### src/rtl/param_sync_fifo.sv
// Parametrised single-clock FIFO with level flags, fill count and
// sticky overflow/underflow error flags.
module param_sync_fifo #(
    parameter int WIDTH    = 16,
    parameter int DEPTH    = 16,
    parameter int AF_LEVEL = DEPTH - 2,
    parameter int AE_LEVEL = 2,
    localparam int AW      = $clog2(DEPTH)
) (
    input  logic             clk,
    input  logic             rst,
    input  logic             w,
    input  logic             r,
    input  logic             clr_err,
    input  logic [WIDTH-1:0] data_in,
    output logic [WIDTH-1:0] data_out,
    output logic             empty,
    output logic             full,
    output logic             almost_empty,
    output logic             almost_full,
    output logic [AW:0]      count,
    output logic             overflow,
    output logic             underflow
);

    localparam logic [AW:0] DEPTH_C = (AW + 1)'(DEPTH);
    localparam logic [AW:0] AF_C    = (AW + 1)'(AF_LEVEL);
    localparam logic [AW:0] AE_C    = (AW + 1)'(AE_LEVEL);

    logic [WIDTH-1:0] mem [DEPTH];
    logic [AW-1:0]    wr_ptr;
    logic [AW-1:0]    rd_ptr;
    logic             wr_ok;
    logic             rd_ok;
    logic             ovf_evt;
    logic             unf_evt;

    // Flags decode only the registered count, never r or w.
    assign empty        = (count == '0);
    assign full         = (count == DEPTH_C);
    assign almost_empty = (count <= AE_C);
    assign almost_full  = (count >= AF_C);

    // A read frees a slot in the same cycle, so a full FIFO still
    // accepts a write when a read is also accepted.
    assign wr_ok   = w && (!full || r);
    assign rd_ok   = r && !empty;
    assign ovf_evt = w && full && !r;
    assign unf_evt = r && empty;

    always_ff @(posedge clk) begin
        if (wr_ok) begin
            mem[wr_ptr] <= data_in;
        end
    end

    always_ff @(posedge clk or posedge rst) begin
        if (rst) begin
            wr_ptr    <= '0;
            rd_ptr    <= '0;
            count     <= '0;
            data_out  <= '0;
            overflow  <= 1'b0;
            underflow <= 1'b0;
        end else begin
            if (wr_ok) begin
                wr_ptr <= wr_ptr + 1'b1;
            end
            if (rd_ok) begin
                rd_ptr   <= rd_ptr + 1'b1;
                data_out <= mem[rd_ptr];
            end
            if (wr_ok && !rd_ok) begin
                count <= count + 1'b1;
            end else if (rd_ok && !wr_ok) begin
                count <= count - 1'b1;
            end
            // A new error in the clearing cycle keeps the flag set.
            overflow  <= ovf_evt || (overflow && !clr_err);
            underflow <= unf_evt || (underflow && !clr_err);
        end
    end

endmodule

### config.mk
export PLATFORM = ihp-sg13g2
export DESIGN_NAME = param_sync_fifo
export DESIGN_NICKNAME = d
export VERILOG_FILES = /design/src/rtl/param_sync_fifo.sv
export SDC_FILE = /design/constraint.sdc
export NUM_CORES = 1
export LEC_CHECK = 0
export BUFFER_PORTS_ARGS = -buffer_cell sg13g2_buf_2
export CORE_MARGIN = 25
export CORE_UTILIZATION = 38
export CTS_BUF_LIST = sg13g2_buf_4 sg13g2_buf_8
export DETAILED_ROUTE_END_ITERATION = 7
export GPL_TIMING_DRIVEN = 0
export HOLD_SLACK_MARGIN = 0.02
export PLACE_DENSITY = 0.63
export SYNTH_ARGS = -nofsm -noshare
export SYNTH_HDL_FRONTEND = slang
export SYNTH_SLANG_ARGS = --single-unit
export TNS_END_PERCENT = 100
### constraint.sdc
create_clock -name clk -period 1.4 [get_ports clk]
set_input_delay 0.14 -clock clk [delete_from_list [all_inputs] [get_ports clk]]
set_output_delay 0.14 -clock clk [all_outputs]
set_load 0.005 [all_outputs]
### ihp-sg13g2_excerpts/config.mk
# Excerpt of ihp-sg13g2/config.mk
# The design's config.mk overrides what is set with ?=.
export DONT_USE_CELLS += \
sg13g2_lgcp_1 \
sg13g2_sighold \
sg13g2_slgcp_1 \
sg13g2_dfrbp_2
export IO_PLACER_V ?= Metal2
export IO_PLACER_H ?= Metal3
export CORE_MARGIN ?= 17.5
export PLACE_DENSITY ?= 0.65
export MIN_ROUTING_LAYER    ?= Metal2
export MAX_ROUTING_LAYER    ?= Metal5
### ihp-sg13g2_excerpts/tech.lef
# Excerpt of ihp-sg13g2/lef/sg13g2_tech.lef
LAYER Metal1
  TYPE ROUTING ;
  DIRECTION HORIZONTAL ;
  PITCH 0.42 ;
  WIDTH 0.16 ;
END Metal1
LAYER Metal2
  TYPE ROUTING ;
  DIRECTION VERTICAL ;
  PITCH 0.48 ;
  WIDTH 0.20 ;
END Metal2
LAYER Metal3
  TYPE ROUTING ;
  DIRECTION HORIZONTAL ;
  PITCH 0.42 ;
  WIDTH 0.20 ;
END Metal3
LAYER Metal4
  TYPE ROUTING ;
  DIRECTION VERTICAL ;
  PITCH 0.48 ;
  WIDTH 0.20 ;
END Metal4
LAYER Metal5
  TYPE ROUTING ;
  DIRECTION HORIZONTAL ;
  PITCH 0.42 ;
  WIDTH 0.20 ;
END Metal5
# Excerpt of ihp-sg13g2/lef/sg13g2_stdcell.lef
SITE CoreSite
  CLASS CORE ;
  SIZE 0.48 BY 3.78 ;
END CoreSite
### ihp-sg13g2_excerpts/setRC.tcl
# Excerpt of ihp-sg13g2/setRC.tcl
# Resistance in kohm and capacitance in pF, per um of wire. Final timing uses extracted values instead.
set_layer_rc -layer Metal2 -resistance 2.53519E-03 -capacitance 1.69121E-04
set_layer_rc -layer Metal3 -resistance 1.54329E-03 -capacitance 1.82832E-04
set_layer_rc -layer Metal4 -resistance 6.31424E-04 -capacitance 1.66454E-04
set_layer_rc -layer Metal5 -resistance 6.84051E-04 -capacitance 8.57431E-05
set_wire_rc -signal -resistance 2.07259E-03 -capacitance 1.73072E-04
set_wire_rc -clock -resistance 2.48603E-03 -capacitance 1.44812E-04
### ihp-sg13g2_excerpts/cells.lib
/* Parts of the Liberty data used for synthesis and timing (excerpt, values as in the source).
   Cells: for some kinds of gate, the type with the most instances after synthesis of the first run.
   Some cells of the worst setup path after synthesis of the first run are included. Delay tables
   are given for some arcs of that path, cut to the rows and columns near its slews and loads. Where
   several tables fit an arc's edges, the slowest sets its delay; tables that set no delay on this
   path are left out. Other cells, attributes and tables are omitted. */
/* ihp-sg13g2/lib/sg13g2_stdcell_typ_1p20V_25C.lib */
library (sg13g2_stdcell_typ_1p20V_25C) {
  delay_model : table_lookup;
  capacitive_load_unit (1,pf);
  leakage_power_unit : "1pW";
  time_unit : "1ns";
  voltage_unit : "1V";
  nom_temperature : 25;
  nom_voltage : 1.2;
  operating_conditions (sg13g2_stdcell_typ_1p20V_25C) {
    process : 1;
    temperature : 25;
    voltage : 1.2;
  }
  lu_table_template (TIMING_DELAY_7x7ds1) {
    variable_1 : input_net_transition;
    variable_2 : total_output_net_capacitance;
  }
  cell (sg13g2_a21oi_1) {
    area : 9.072;
    pin (Y) {
      direction : "output";
      function : "!((A1*A2)+B1)";
      timing () {
        related_pin : "A1";
        timing_sense : negative_unate;
        timing_type : combinational;
        cell_fall (TIMING_DELAY_7x7ds1) {
          index_1 ("0.0186, 0.0966");
          index_2 ("0.001, 0.0234");
          values ( \
            "0.0394872, 0.134277", \
            "0.0686326, 0.176287" \
          );
        }
      }
    }
    pin (A1) {
      direction : "input";
      capacitance : 0.00301392;
    }
    pin (A2) {
      direction : "input";
      capacitance : 0.00304949;
    }
    pin (B1) {
      direction : "input";
      capacitance : 0.00287829;
    }
  }
  cell (sg13g2_buf_1) {
    area : 7.2576;
    cell_leakage_power : 110.317;
    pin (X) {
      direction : "output";
      function : "A";
    }
    pin (A) {
      direction : "input";
      capacitance : 0.00226339;
    }
  }
  cell (sg13g2_dfrbpq_1) {
    area : 48.9888;
    cell_leakage_power : 510.516;
    pin (Q) {
      direction : "output";
      function : "IQ";
      timing () {
        related_pin : "CLK";
        timing_sense : non_unate;
        timing_type : rising_edge;
        cell_fall (TIMING_DELAY_7x7ds1) {
          index_1 ("0.0186, 0.0966");
          index_2 ("0.001, 0.0234");
          values ( \
            "0.154285, 0.209118", \
            "0.191894, 0.246853" \
          );
        }
      }
    }
    pin (CLK) {
      direction : "input";
      capacitance : 0.00276968;
    }
    pin (D) {
      direction : "input";
      capacitance : 0.00141962;
    }
    pin (RESET_B) {
      direction : "input";
      capacitance : 0.00508666;
    }
    ff (IQ,IQN) {
      clear : "RESET_B'";
      clocked_on : "CLK";
      next_state : "D";
    }
  }
  cell (sg13g2_mux2_1) {
    area : 18.144;
    cell_leakage_power : 246.339;
    pin (X) {
      direction : "output";
      function : "(!S*A0)+(S*A1)";
      timing () {
        related_pin : "S";
        timing_sense : negative_unate;
        timing_type : combinational;
        when : "(A0 * !A1)";
        cell_fall (TIMING_DELAY_7x7ds1) {
          index_1 ("0.0186, 0.0966");
          index_2 ("0.001, 0.0234");
          values ( \
            "0.138607, 0.204684", \
            "0.171992, 0.237997" \
          );
        }
      }
    }
    pin (A0) {
      direction : "input";
      capacitance : 0.00278055;
    }
    pin (A1) {
      direction : "input";
      capacitance : 0.00288461;
    }
    pin (S) {
      direction : "input";
      capacitance : 0.00505031;
    }
  }
  cell (sg13g2_nand2_1) {
    area : 7.2576;
    cell_leakage_power : 81.2456;
    pin (Y) {
      direction : "output";
      function : "!(A*B)";
    }
    pin (A) {
      direction : "input";
      capacitance : 0.00288593;
    }
    pin (B) {
      direction : "input";
      capacitance : 0.00297812;
    }
  }
  cell (sg13g2_nor4_2) {
    area : 21.7728;
    pin (Y) {
      direction : "output";
      function : "!(A+B+C+D)";
      timing () {
        related_pin : "A";
        timing_sense : negative_unate;
        timing_type : combinational;
        cell_rise (TIMING_DELAY_7x7ds1) {
          index_1 ("0.0186, 0.0966, 0.174");
          index_2 ("0.001, 0.0468, 0.078");
          values ( \
            "0.111204, 0.386114, 0.570494", \
            "0.13666, 0.41212, 0.597162", \
            "0.153314, 0.431654, 0.616906" \
          );
        }
      }
    }
    pin (A) {
      direction : "input";
      capacitance : 0.00575888;
    }
    pin (B) {
      direction : "input";
      capacitance : 0.00571716;
    }
    pin (C) {
      direction : "input";
      capacitance : 0.00567206;
    }
    pin (D) {
      direction : "input";
      capacitance : 0.00553397;
    }
  }
}
After elaboration in Yosys (flattened, before gate mapping)
Memories as Yosys holds them, arrays and structs flattened. A register that Yosys moved wholly into a read port is not among the register bits.
Cells that the tools add are included.
Widths: inputs -> output; s select.
{"block": "word_totals", "ff_bits": 15, "ramBits": 256, "memories": 1, "elab_cells": 37, "in_bits": 21}
{"name": "mem", "depth": 16, "width": 16, "read_ports": 1, "rd_ports_with_merged_regs": 1, "write_ports": 1, "line": "30", "source": "logic [WIDTH-1:0] mem [DEPTH];"}
{"block": "classes", "mux": 4, "n_eq_ne": 1, "add_sub_neg": 4, "reduce_logical": 20, "order_cmp": 2}
{"operator": "$mux 5", "count": 2}
{"operator": "$logic_and 1x1->1", "count": 9}
{"operator": "$add 4x1->4 const B", "count": 2}
{"operator": "$logic_not 1->1", "count": 6}
{"operator": "$add 5x1->5 const B", "count": 1}
{"operator": "$eq 5x5->1 const B", "count": 1}
{"operator": "$ge 5x4->1 const B", "count": 1}
{"operator": "$le 5x2->1 const B", "count": 1}
{"operator": "$logic_not 5->1", "count": 1}
{"operator": "$sub 5x1->5 const B", "count": 1}
{"operator": "$logic_or 1x1->1", "count": 3}
{"operator": "$mux 1", "count": 2}
{"operator": "$reduce_bool 2->1", "count": 1}

Depth between registers and ports, before layout
Gate-level depths: netlist of the first run.
{"block": "depth", "depth_word": 8, "ltp_mapped": 8, "depth_no_buf": 4}

Worst setup path before layout of the first run
No wires, ideal clock.
{"block": "synth_timing", "kind": "register to register", "from": "reg count[0]", "to": "mem mem[4][0]", "t_required_ps": 1278, "arrival_ps": 1019, "stages_incl_launch_ff": 9, "slack_ps": 258, "period_less_slack_ps": 1142, "path_buffers": 4, "path_cell_list": "dfrbpq_1 -> buf_16 -> nor4_2 -> buf_8 -> a21oi_1 -> nand2_1 -> buf_8 -> buf_8 -> mux2_1"}
{"block": "synth_between", "elab_chain_len": 6}
{"element": "start: declaration", "line": "21", "source": "output logic [AW:0] count,"}
{"element": "start signal: assignment", "line": "74", "source": "count <= count + 1'b1;"}
{"element": "start signal: assignment", "line": "76", "source": "count <= count - 1'b1;"}
{"element": "$eq 5x5->1", "line": "40", "source": "assign full = (count == DEPTH_C);"}
{"element": "$logic_not 1->1", "line": "46", "source": "assign wr_ok = w && (!full || r);"}
{"element": "$logic_or 1x1->1", "line": "46"}
{"element": "$logic_and 1x1->1", "line": "46"}
{"element": "$mux 1", "line": "52", "source": "if (wr_ok) begin"}
{"element": "$mux 1 (not written as such)", "line": "53", "source": "mem[wr_ptr] <= data_in;"}
{"element": "end: declaration", "line": "30"}
No other way between the ends.

Worst setup path after layout of the first run
{"block": "layout_timing", "from": "reg count[0]", "to": "mem mem[4][4]"}
The elaborated chain is that of the path after synthesis.

Use of the excerpt's cells after synthesis of the first run
{"cell": "mux2_1", "count": 313, "area_um2": 5679.1}
{"cell": "dfrbpq_1", "count": 287, "area_um2": 14059.8}
{"cell": "buf_1", "count": 37, "area_um2": 268.5}
{"cell": "nand2_1", "count": 15, "area_um2": 108.9}
{"cell": "a21oi_1", "count": 6, "area_um2": 54.4}
{"cell": "nor4_2", "count": 1, "area_um2": 21.8}
{"cell": "other types (30)", "count": 204, "area_um2": 4766.3}
{"cell": "total", "count": 863, "area_um2": 24958.7}

Slew, load and delay along the worst setup path after synthesis of the first run
No wires, ideal clock.
{"block": "synth_path_start", "kind": "register to register", "launch_clock_arrival_ns": 0.0000}
{"cell": "dfrbpq_1", "arc": "CLK->Q", "edge_in_out": "rise->fall", "in_slew_ns": 0.0000, "fanout": 2, "load_cap_pF": 0.0218, "arc_delay_ns": 0.1961, "t_out_ns": 0.1961}
{"cell": "buf_16", "arc": "A->X", "edge_in_out": "fall->fall", "in_slew_ns": 0.0740, "fanout": 8, "load_cap_pF": 0.0279, "arc_delay_ns": 0.0943, "t_out_ns": 0.2904}
{"cell": "nor4_2", "arc": "A->Y", "edge_in_out": "fall->rise", "in_slew_ns": 0.0231, "fanout": 1, "load_cap_pF": 0.0087, "arc_delay_ns": 0.1589, "t_out_ns": 0.4493}
{"cell": "buf_8", "arc": "A->X", "edge_in_out": "rise->rise", "in_slew_ns": 0.1350, "fanout": 10, "load_cap_pF": 0.0350, "arc_delay_ns": 0.1195, "t_out_ns": 0.5689}
{"cell": "a21oi_1", "arc": "A1->Y", "edge_in_out": "rise->fall", "in_slew_ns": 0.0359, "fanout": 2, "load_cap_pF": 0.0057, "arc_delay_ns": 0.0664, "t_out_ns": 0.6353}
{"cell": "nand2_1", "arc": "B->Y", "edge_in_out": "fall->rise", "in_slew_ns": 0.0559, "fanout": 1, "load_cap_pF": 0.0087, "arc_delay_ns": 0.0636, "t_out_ns": 0.6990}
{"cell": "buf_8", "arc": "A->X", "edge_in_out": "rise->rise", "in_slew_ns": 0.0550, "fanout": 7, "load_cap_pF": 0.0393, "arc_delay_ns": 0.0886, "t_out_ns": 0.7875}
{"cell": "buf_8", "arc": "A->X", "edge_in_out": "rise->rise", "in_slew_ns": 0.0344, "fanout": 10, "load_cap_pF": 0.0510, "arc_delay_ns": 0.0831, "t_out_ns": 0.8706}
{"cell": "mux2_1", "arc": "S->X", "edge_in_out": "rise->fall", "in_slew_ns": 0.0391, "fanout": 1, "load_cap_pF": 0.0014, "arc_delay_ns": 0.1487, "t_out_ns": 1.0193}
{"block": "synth_capture", "arrival_ns": 1.0193, "t_required_ns": 1.2778, "slack_ns": 0.2585}

==> results.rst, run 1 <==
.. list-table::
   :header-rows: 1

   * - Metric
     - Value
   * - Status
     - finished, final reports clean
   * - Max clock buf depth
     - 3
   * - Synthesis-to-finish area growth
     - 20.78%
   * - Series of cell instances along the critical path
     - buf_16, nor4_2, buf_8, buf_16, a21oi_2, nand2_2, buf_8, buf_8, buf_16, mux2_1
   * - NumNets Final
     - 1,319
   * - Max transition margin
     - 89.35%
   * - Count of vias placed by the detailed router
     - 7,701
   * - Endpoints failing setup
     - 0
   * - Fraction of layout instances using a drive strength above 1
     - 17.76%
   * - Mean post-synth cell area
     - 28.92 sq um
   * - Per-cell via count in the routed design
     - 5.919
   * - Post-CTS Hold Buffers
     - 0
   * - Worst path arrival time
     - 1.50 ns
   * - Antenna violations before repair
     - 0
   * - Via count of the first global-routing pass
     - 8,531
   * - Max Freq
     - 749.8 MHz
   * - Post-route DRC
     - 0
   * - Cells taking the most area after synthesis
     - sg13g2_dfrbpq_1, sg13g2_mux2_1, sg13g2_mux4_1, sg13g2_buf_8, sg13g2_buf_16
   * - Cell with the largest stage delay on the worst path
     - sg13g2_dfrbpq_2
   * - Max-cap violations
     - 0
   * - Cell type with the largest total area after synthesis
     - sg13g2_dfrbpq_1
   * - ANT nets after route
     - 0
   * - Distinct cell type count after synthesis
     - 36
   * - Clock transition time at the flip-flop clock pins of the worst setup and hold paths
     - 0.03 ns
   * - WP buf/inv
     - 6
   * - Post-detailed-placement half-perimeter wirelength
     - 36,410 microns
   * - Gate count after technology mapping
     - 863
   * - Wire length reported by the detailed router
     - 49,130 microns
   * - Total stage count of the critical path
     - 10
   * - Die Width
     - 306.3 microns
   * - All-Layer GR Usage
     - 6.795%
   * - Final hold slack
     - 0.08086 ns
   * - Final period demand of the worst path
     - 1.334 ns
   * - Number of top-level pins
     - 48
   * - Cell area after synthesis
     - 0.02496 sq mm
   * - Min-Delay Path Class
     - input port to flop
   * - Critical path launch point type
     - flop
   * - Setup WS pre-CTS
     - -0.6913 ns
   * - Wire length per cell
     - 37.76 microns
   * - Inserted Diodes
     - 0
   * - PwrDens
     - 1130 mW/mm^2
   * - Max-fanout violation count
     - 0
   * - Aggregate global routing overflow
     - 0
   * - CP peak stage delay
     - 0.20 ns
   * - Highest fanout seen on the critical path
     - 8
   * - Origin of the critical flop-to-flop path
     - count[0]$_DFFE_PP0P_
   * - 1st-pass router iterations
     - 5
   * - Insertion delay of the later-clocked pin in the worst-skew pair
     - 0.29 ns
   * - Clock tree from TritonCTS
     - built
   * - Commonest cells post-synth
     - sg13g2_mux2_1, sg13g2_dfrbpq_1, sg13g2_mux4_1
   * - Library cell with the highest instance count after synthesis
     - sg13g2_mux2_1
   * - Critical Setup Path Class
     - flop to flop
   * - Startpoint of the worst hold path
     - r
   * - Main synth FF type
     - sg13g2_dfrbpq_1
   * - Worst supply voltage drop on vdd
     - 10.45 mV
   * - Max Clock Skew
     - 0.006703 ns
   * - Pin count of the biggest net entering global routing
     - 9
   * - Global-route wire length before repair
     - 70,280 microns
   * - Share of the synthesized area in the top cell type
     - 56.33%
   * - Root Buffer
     - sg13g2_buf_8
   * - Transition time at the pin with the least slew margin
     - 0.2669 ns
   * - Hold Crit Depth
     - 3
   * - WP data required
     - 1.57 ns
   * - Number of CTS-inserted buffers
     - 45
   * - Slack of the worst reg-to-reg path
     - 0.07 ns
   * - Setup crit start
     - count[0]$_DFFE_PP0P_
   * - Die area
     - 0.09381 sq mm
   * - Critical path capture point type
     - flop
   * - Number of tapcells
     - 0
   * - Initial standard-cell utilization of the core
     - 38.52%
   * - Leakage component of the power
     - 2408 nW
   * - Crit path max-delay family
     - buffers and inverters
   * - Die outline height
     - 306.3 microns
   * - Number of port buffers
     - 29
   * - Synth warnings
     - 1
   * - Period utilization
     - 95.27%
   * - Total number of clock tree sinks
     - 287
   * - Total power consumption of the routed design
     - 34.07 mW
   * - Worst setup path endpoint
     - mem[4][4]$_DFFE_PP_
   * - Maximum level of the CTS H-tree
     - 3
   * - Count of endpoints failing hold in the final timing report
     - 0
   * - Routability Congestion
     - 0.4592
   * - Cells on worst reg2reg path
     - 10
   * - Worst Setup Slack, final
     - 0.06623 ns
   * - Seq cells post-synth
     - 287
   * - Number of DRC violations after detailed-routing iteration 0
     - 282
   * - Sequential share of the synthesized area
     - 56.33%
   * - Total Negative Setup Slacks
     - 0 ns
   * - Number of slew-limit violations in the final report
     - 0
   * - Reg2reg end
     - mem[4][4]$_DFFE_PP_
   * - Core area
     - 0.06479 sq mm
   * - Number of rows created at floorplan
     - 67
## tightest hold or removal path: cells and delay by family
| kind | cells | cell delay [ns] |
|---|---|---|
| buffers and inverters | 2 | 0.13 |
| AOI/OAI and AO/OA | 1 | 0.07 |
## how the worst min path moves through the flow
| stage | to |
|---|---|
| detailed placement | mem[3][1]$_DFFE_PP_ |
| global placement | wr_ptr[1]$_DFFE_PP0P_ |
| floorplan | wr_ptr[1]$_DFFE_PP0P_ |
| global route | overflow$_DFF_PP0_ |
| CTS | underflow$_DFF_PP0_ |
| finish | underflow$_DFF_PP0_ |
## logic make-up (layout without fill, tap and decap cells)
| family | count (synthesis) | count (layout) | share of synthesized area, % |
|---|---|---|---|
| mux | 383 | 383 | 33.00 |
| flops | 287 | 287 | 56.33 |
| buf+inv | 107 | 290 | 7.073 |
| simple gates | 53 | 53 | 1.963 |
| compound gates | 20 | 20 | 0.9008 |
| xor+xnor | 12 | 12 | 0.6979 |
| other cells | 1 | 256 | 0.02908 |
## repair_timing
| action | in CTS | in global routing |
|---|---|---|
| pin swaps | 3 | 6 |
| endpoints found under the setup margin | 175 | 170 |
| setup buffers | 10 | 34 |
| gates resized for setup | 127 | 45 |
| gates cloned | 0 | 0 |
## report_power, final
| group | switching [mW] | total, mW | internal, mW |
|---|---|---|---|
| logic | 4.06 | 11.4 | 7.33 |
| registers | 1.36 | 18.0 | 16.7 |
| clock network | 2.09 | 4.67 | 2.58 |
## per-layer routing
| layer | wire, microns | vias to the layer above | GRT usage [%] |
|---|---|---|---|
| Metal5 | 0 | - | 0 |
| Metal4 | 394 | 0 | 0 |
| Metal3 | 23240 | 47 | 11.64 |
| Metal2 | 25490 | 3604 | 15.94 |
| Metal1 | - | 4050 | - |
## cell type report
cell class	count	area, sq um
Fill cell	3552	34650
Sequential cell	287	14070
Multi-Input combinational cell	468	9194
Timing Repair Buffer	135	1974
Tie cell	256	1858
Buffer	98	1854
Clock buffer	49	1156
Inverter	7	38.10
Clock inverter	1	5.443
## metrics by stage
stage | cells | instance area [sq um] | utilization, %
finish | 1301 | 30150 | 46.53
global route | 1301 | 30150 | 46.53
CTS | 1269 | 29460 | 45.46
detailed placement | 1209 | 27520 | 42.48
global placement | 1147 | 27070 | 41.78
floorplan | 1118 | 26810 | -
## cells in the final DEF, fill, tap and decap left out, types with 5 or more instances in the layout
cell,instances
sg13g2_mux2_1,309
sg13g2_dfrbpq_1,283
sg13g2_tiehi,256
sg13g2_buf_8,111
sg13g2_buf_1,93
sg13g2_mux4_1,64
sg13g2_buf_2,39
sg13g2_buf_16,25
sg13g2_buf_4,14
sg13g2_mux2_2,10
sg13g2_xnor2_1,9
sg13g2_inv_1,8
sg13g2_nand2_1,8
sg13g2_nor2_1,7
sg13g2_nand2_2,7
sg13g2_nor2_2,6
sg13g2_a21oi_2,5
## registers in the layout, indices dropped and copies added, names as in the netlist
| signal | flops |
|---|---|
| count | 5 |
| data_out | 16 |
| mem | 256 |
| overflow | 1 |
| rd_ptr | 4 |
| underflow | 1 |
| wr_ptr | 4 |
(Power assumes the default switching activity.)
==> inputs of run 2 (changes only) <==
--- a/config.mk
+++ b/config.mk
@@ -6,7 +6,7 @@
 export NUM_CORES = 1
 export LEC_CHECK = 0
 export BUFFER_PORTS_ARGS = -buffer_cell sg13g2_buf_2
-export CORE_MARGIN = 25
+export CORE_MARGIN = 22
 export CORE_UTILIZATION = 38
 export CTS_BUF_LIST = sg13g2_buf_4 sg13g2_buf_8
 export DETAILED_ROUTE_END_ITERATION = 7
@@ -16,4 +16,3 @@
 export SYNTH_ARGS = -nofsm -noshare
 export SYNTH_HDL_FRONTEND = slang
 export SYNTH_SLANG_ARGS = --single-unit
-export TNS_END_PERCENT = 100
==> constraint.sdc (replaced) <==
create_clock -name clk -period 1.7 [get_ports clk]
set_input_delay 0.17 -clock clk [delete_from_list [all_inputs] [get_ports clk]]
set_output_delay 0.17 -clock clk [all_outputs]
set_load 0.005 [all_outputs]
==> run 2 against run 1 <==
Against the previous run: sequential share of layout area grew 2.1 points; clock power shrank 18%; critical path type unchanged; critical endpoint is now data_out[12]$_DFFE_PP0P_; highest routed layer unchanged; register-to-register slack barely moved; worst hold slack improved by 0.025 ns.
==> results.rst, run 2 (same netlist as run 1, synthesis figures left out) <==
.. list-table::
   :header-rows: 1

   * - Metric
     - Value
   * - Status
     - finished, final reports clean
   * - Clock transition time at the flip-flop clock pins of the worst setup and hold paths
     - 0.03 ns
   * - Count of endpoints failing hold in the final timing report
     - 0
   * - Insertion delay of the later-clocked pin in the worst-skew pair
     - 0.29 ns
   * - Wire length per cell
     - 37.47 microns
   * - Power share of the clock group
     - 14.2%
   * - Number of port buffers
     - 29
   * - Wire length reported by the detailed router
     - 47,180 microns
   * - Fraction of layout instances using a drive strength above 1
     - 15.73%
   * - Critical path capture point type
     - flop
   * - Max Freq
     - 612.3 MHz
   * - Number of tapcells
     - 0
   * - Antenna violations before repair
     - 0
   * - Maximum level of the CTS H-tree
     - 3
   * - Top reg by flops
     - mem
   * - Max Clock Skew
     - 0.008399 ns
   * - Period utilization
     - 96.07%
   * - Internal power of the cells
     - 21.21 mW
   * - Pin count of the biggest net entering global routing
     - 9
   * - Transition time at the pin with the least slew margin
     - 0.3517 ns
   * - Die Width
     - 300.3 microns
   * - Number of DRC violations after detailed-routing iteration 0
     - 250
   * - Number of CTS-inserted buffers
     - 45
   * - Max-fanout violation count
     - 0
   * - PwrDens
     - 941.9 mW/mm^2
   * - Critical path launch point type
     - flop
   * - Leakage component of the power
     - 2457 nW
   * - All-Layer GR Usage
     - 6.945%
   * - Largest register FFs
     - 256
   * - RSZ-0062 raised after global routing
     - false
   * - Max-cap violations
     - 0
   * - WP data required
     - 1.87 ns
   * - Count of vias placed by the detailed router
     - 7,414
   * - Max transition margin
     - 85.98%
   * - NumNets Final
     - 1,277
   * - Routability Congestion
     - 0.4691
   * - Number of filler instances in the final layout
     - 3,634
   * - DP Area
     - 0.02752 sq mm
   * - Highest fanout seen on the critical path
     - 8
   * - Root Buffer
     - sg13g2_buf_8
   * - Number of top-level pins
     - 48
   * - Die area
     - 0.09017 sq mm
   * - Via count of the first global-routing pass
     - 8,350
   * - Final std cell area, no fill
     - 0.02881 sq mm
   * - Combinational group share of total power
     - 31.3%
   * - Global-route wire length before repair
     - 68,440 microns
   * - ANT nets after route
     - 0
   * - Largest regs
     - mem: 256 flops, data_out: 16 flops, count: 5 flops
   * - Number of rows created at floorplan
     - 67
   * - Flop pwr share
     - 54.5%
   * - Critical Setup Path Class
     - flop to flop
   * - Min-Delay Path Class
     - input port to flop
   * - Number of slew-limit violations in the final report
     - 0
   * - Worst supply voltage drop on vdd
     - 8.420 mV
   * - Die outline height
     - 300.3 microns
   * - Inserted Diodes
     - 0
   * - 1st-pass router iterations
     - 4
   * - Aggregate global routing overflow
     - 0
   * - Total number of clock tree sinks
     - 287
   * - Endpoints failing setup
     - 0
   * - Post-route DRC
     - 0
   * - Max clock buf depth
     - 3
   * - Total Negative Setup Slacks
     - 0 ns
   * - Sw Ratio
     - 21.83%
   * - Net load switching power
     - 5.923 mW
   * - Initial standard-cell utilization of the core
     - 38.52%
   * - Most common library cell in the layout ignoring fill and taps
     - sg13g2_mux2_1
   * - Clock tree from TritonCTS
     - built
   * - Per-cell via count in the routed design
     - 5.889
   * - Worst path arrival time
     - 1.81 ns
   * - Final period demand of the worst path
     - 1.633 ns
   * - Commonest cells after routing, fill and taps aside
     - sg13g2_mux2_1, sg13g2_dfrbpq_1, sg13g2_tiehi
   * - Synthesis-to-finish area growth
     - 15.44%
   * - Core area
     - 0.06479 sq mm
   * - Post-detailed-placement half-perimeter wirelength
     - 35,920 microns
-- run 2: area by class of cell --
cell class,count,area (sq um),share of cell area [%]
Buffer,100,1729,6.001
Clock buffer,49,1156,4.011
Inverter,7,38.10,0.1322
Sequential cell,287,14060,48.80
Clock inverter,1,5.443,0.01889
Timing Repair Buffer,91,840.1,2.916
Multi-Input combinational cell,468,9126,31.68
Tie cell,256,1858,6.448
-- run 2: through the flow --
| stage | worst slack (ns) | utilization (%) | power [mW] | cells | hold slack [ns] |
|---|---|---|---|---|---|
| CTS | 0.002455 | 44.40 | 27.30 | 1259 | 0.07664 |
| floorplan | 0.5585 | - | 21.04 | 1118 | 0.2862 |
| detailed placement | -0.4201 | 42.48 | 23.42 | 1209 | 0.3086 |
| finish | 0.06689 | 44.47 | 27.14 | 1259 | 0.1057 |
| global route | 0.0001916 | 44.47 | 28.30 | 1259 | 0.07970 |
| global placement | 0.1987 | 41.78 | 22.99 | 1147 | 0.3068 |
-- run 2: worst max-delay path: stages, from the launching register on --
cell	delay, ns
sg13g2_dfrbpq_1	0.19
sg13g2_buf_8	0.08
sg13g2_buf_2	0.16
sg13g2_buf_2	0.16
sg13g2_buf_2	0.21
sg13g2_buf_2	0.17
sg13g2_buf_4	0.17
sg13g2_mux2_1	0.23
sg13g2_mux2_1	0.13
-- run 2: what timing repair did --
action	4_1_cts	5_1_grt
hold buffers	0	0
pin swaps	0	0
gates cloned	0	0
resized for setup	37	12
setup buffers	0	0
endpoints found under the setup margin	140	96
-- run 2: worst paths after layout --
kind | from | endpoint | slack [ns] | cells after the start
max reg2reg | rd_ptr[3]$_DFFE_PP0P_ | data_out[12]$_DFFE_PP0P_ | 0.07 | 8
max in group asynchronous | rst | rd_ptr[2]$_DFFE_PP0P_ | 0.95 | 4
min | r | underflow$_DFF_PP0_ | 0.11 | 3
min in group asynchronous | rst | data_out[1]$_DFFE_PP0P_ | 0.36 | 3
max | rd_ptr[3]$_DFFE_PP0P_ | data_out[12]$_DFFE_PP0P_ | 0.07 | 8
min reg2reg | data_out[0]$_DFFE_PP0P_ | data_out[0]$_DFFE_PP0P_ | 0.32 | 1
-- run 2: metal layers --
metal / track usage [%] / vias to the layer above / part of all wire (%) / routed length, microns
Metal1: - / 3967 / - / -
Metal2: 16.35 / 3409 / 52 / 24680
Metal3: 11.77 / 38 / 47 / 22140
Metal4: 0.1196 / 0 / 0.78 / 368
Metal5: 0 / - / 0 / 0
-- run 2: power by group through the flow --
stage               Combinational [mW]  Sequential (mW)  Clock [mW]
finish                            8.50             14.8        3.85
global route                      9.12             15.0        4.15
CTS                               8.59             14.8        3.89
detailed placement                8.50             14.9           0
global placement                  8.15             14.8           0
floorplan                         6.54             14.5           0
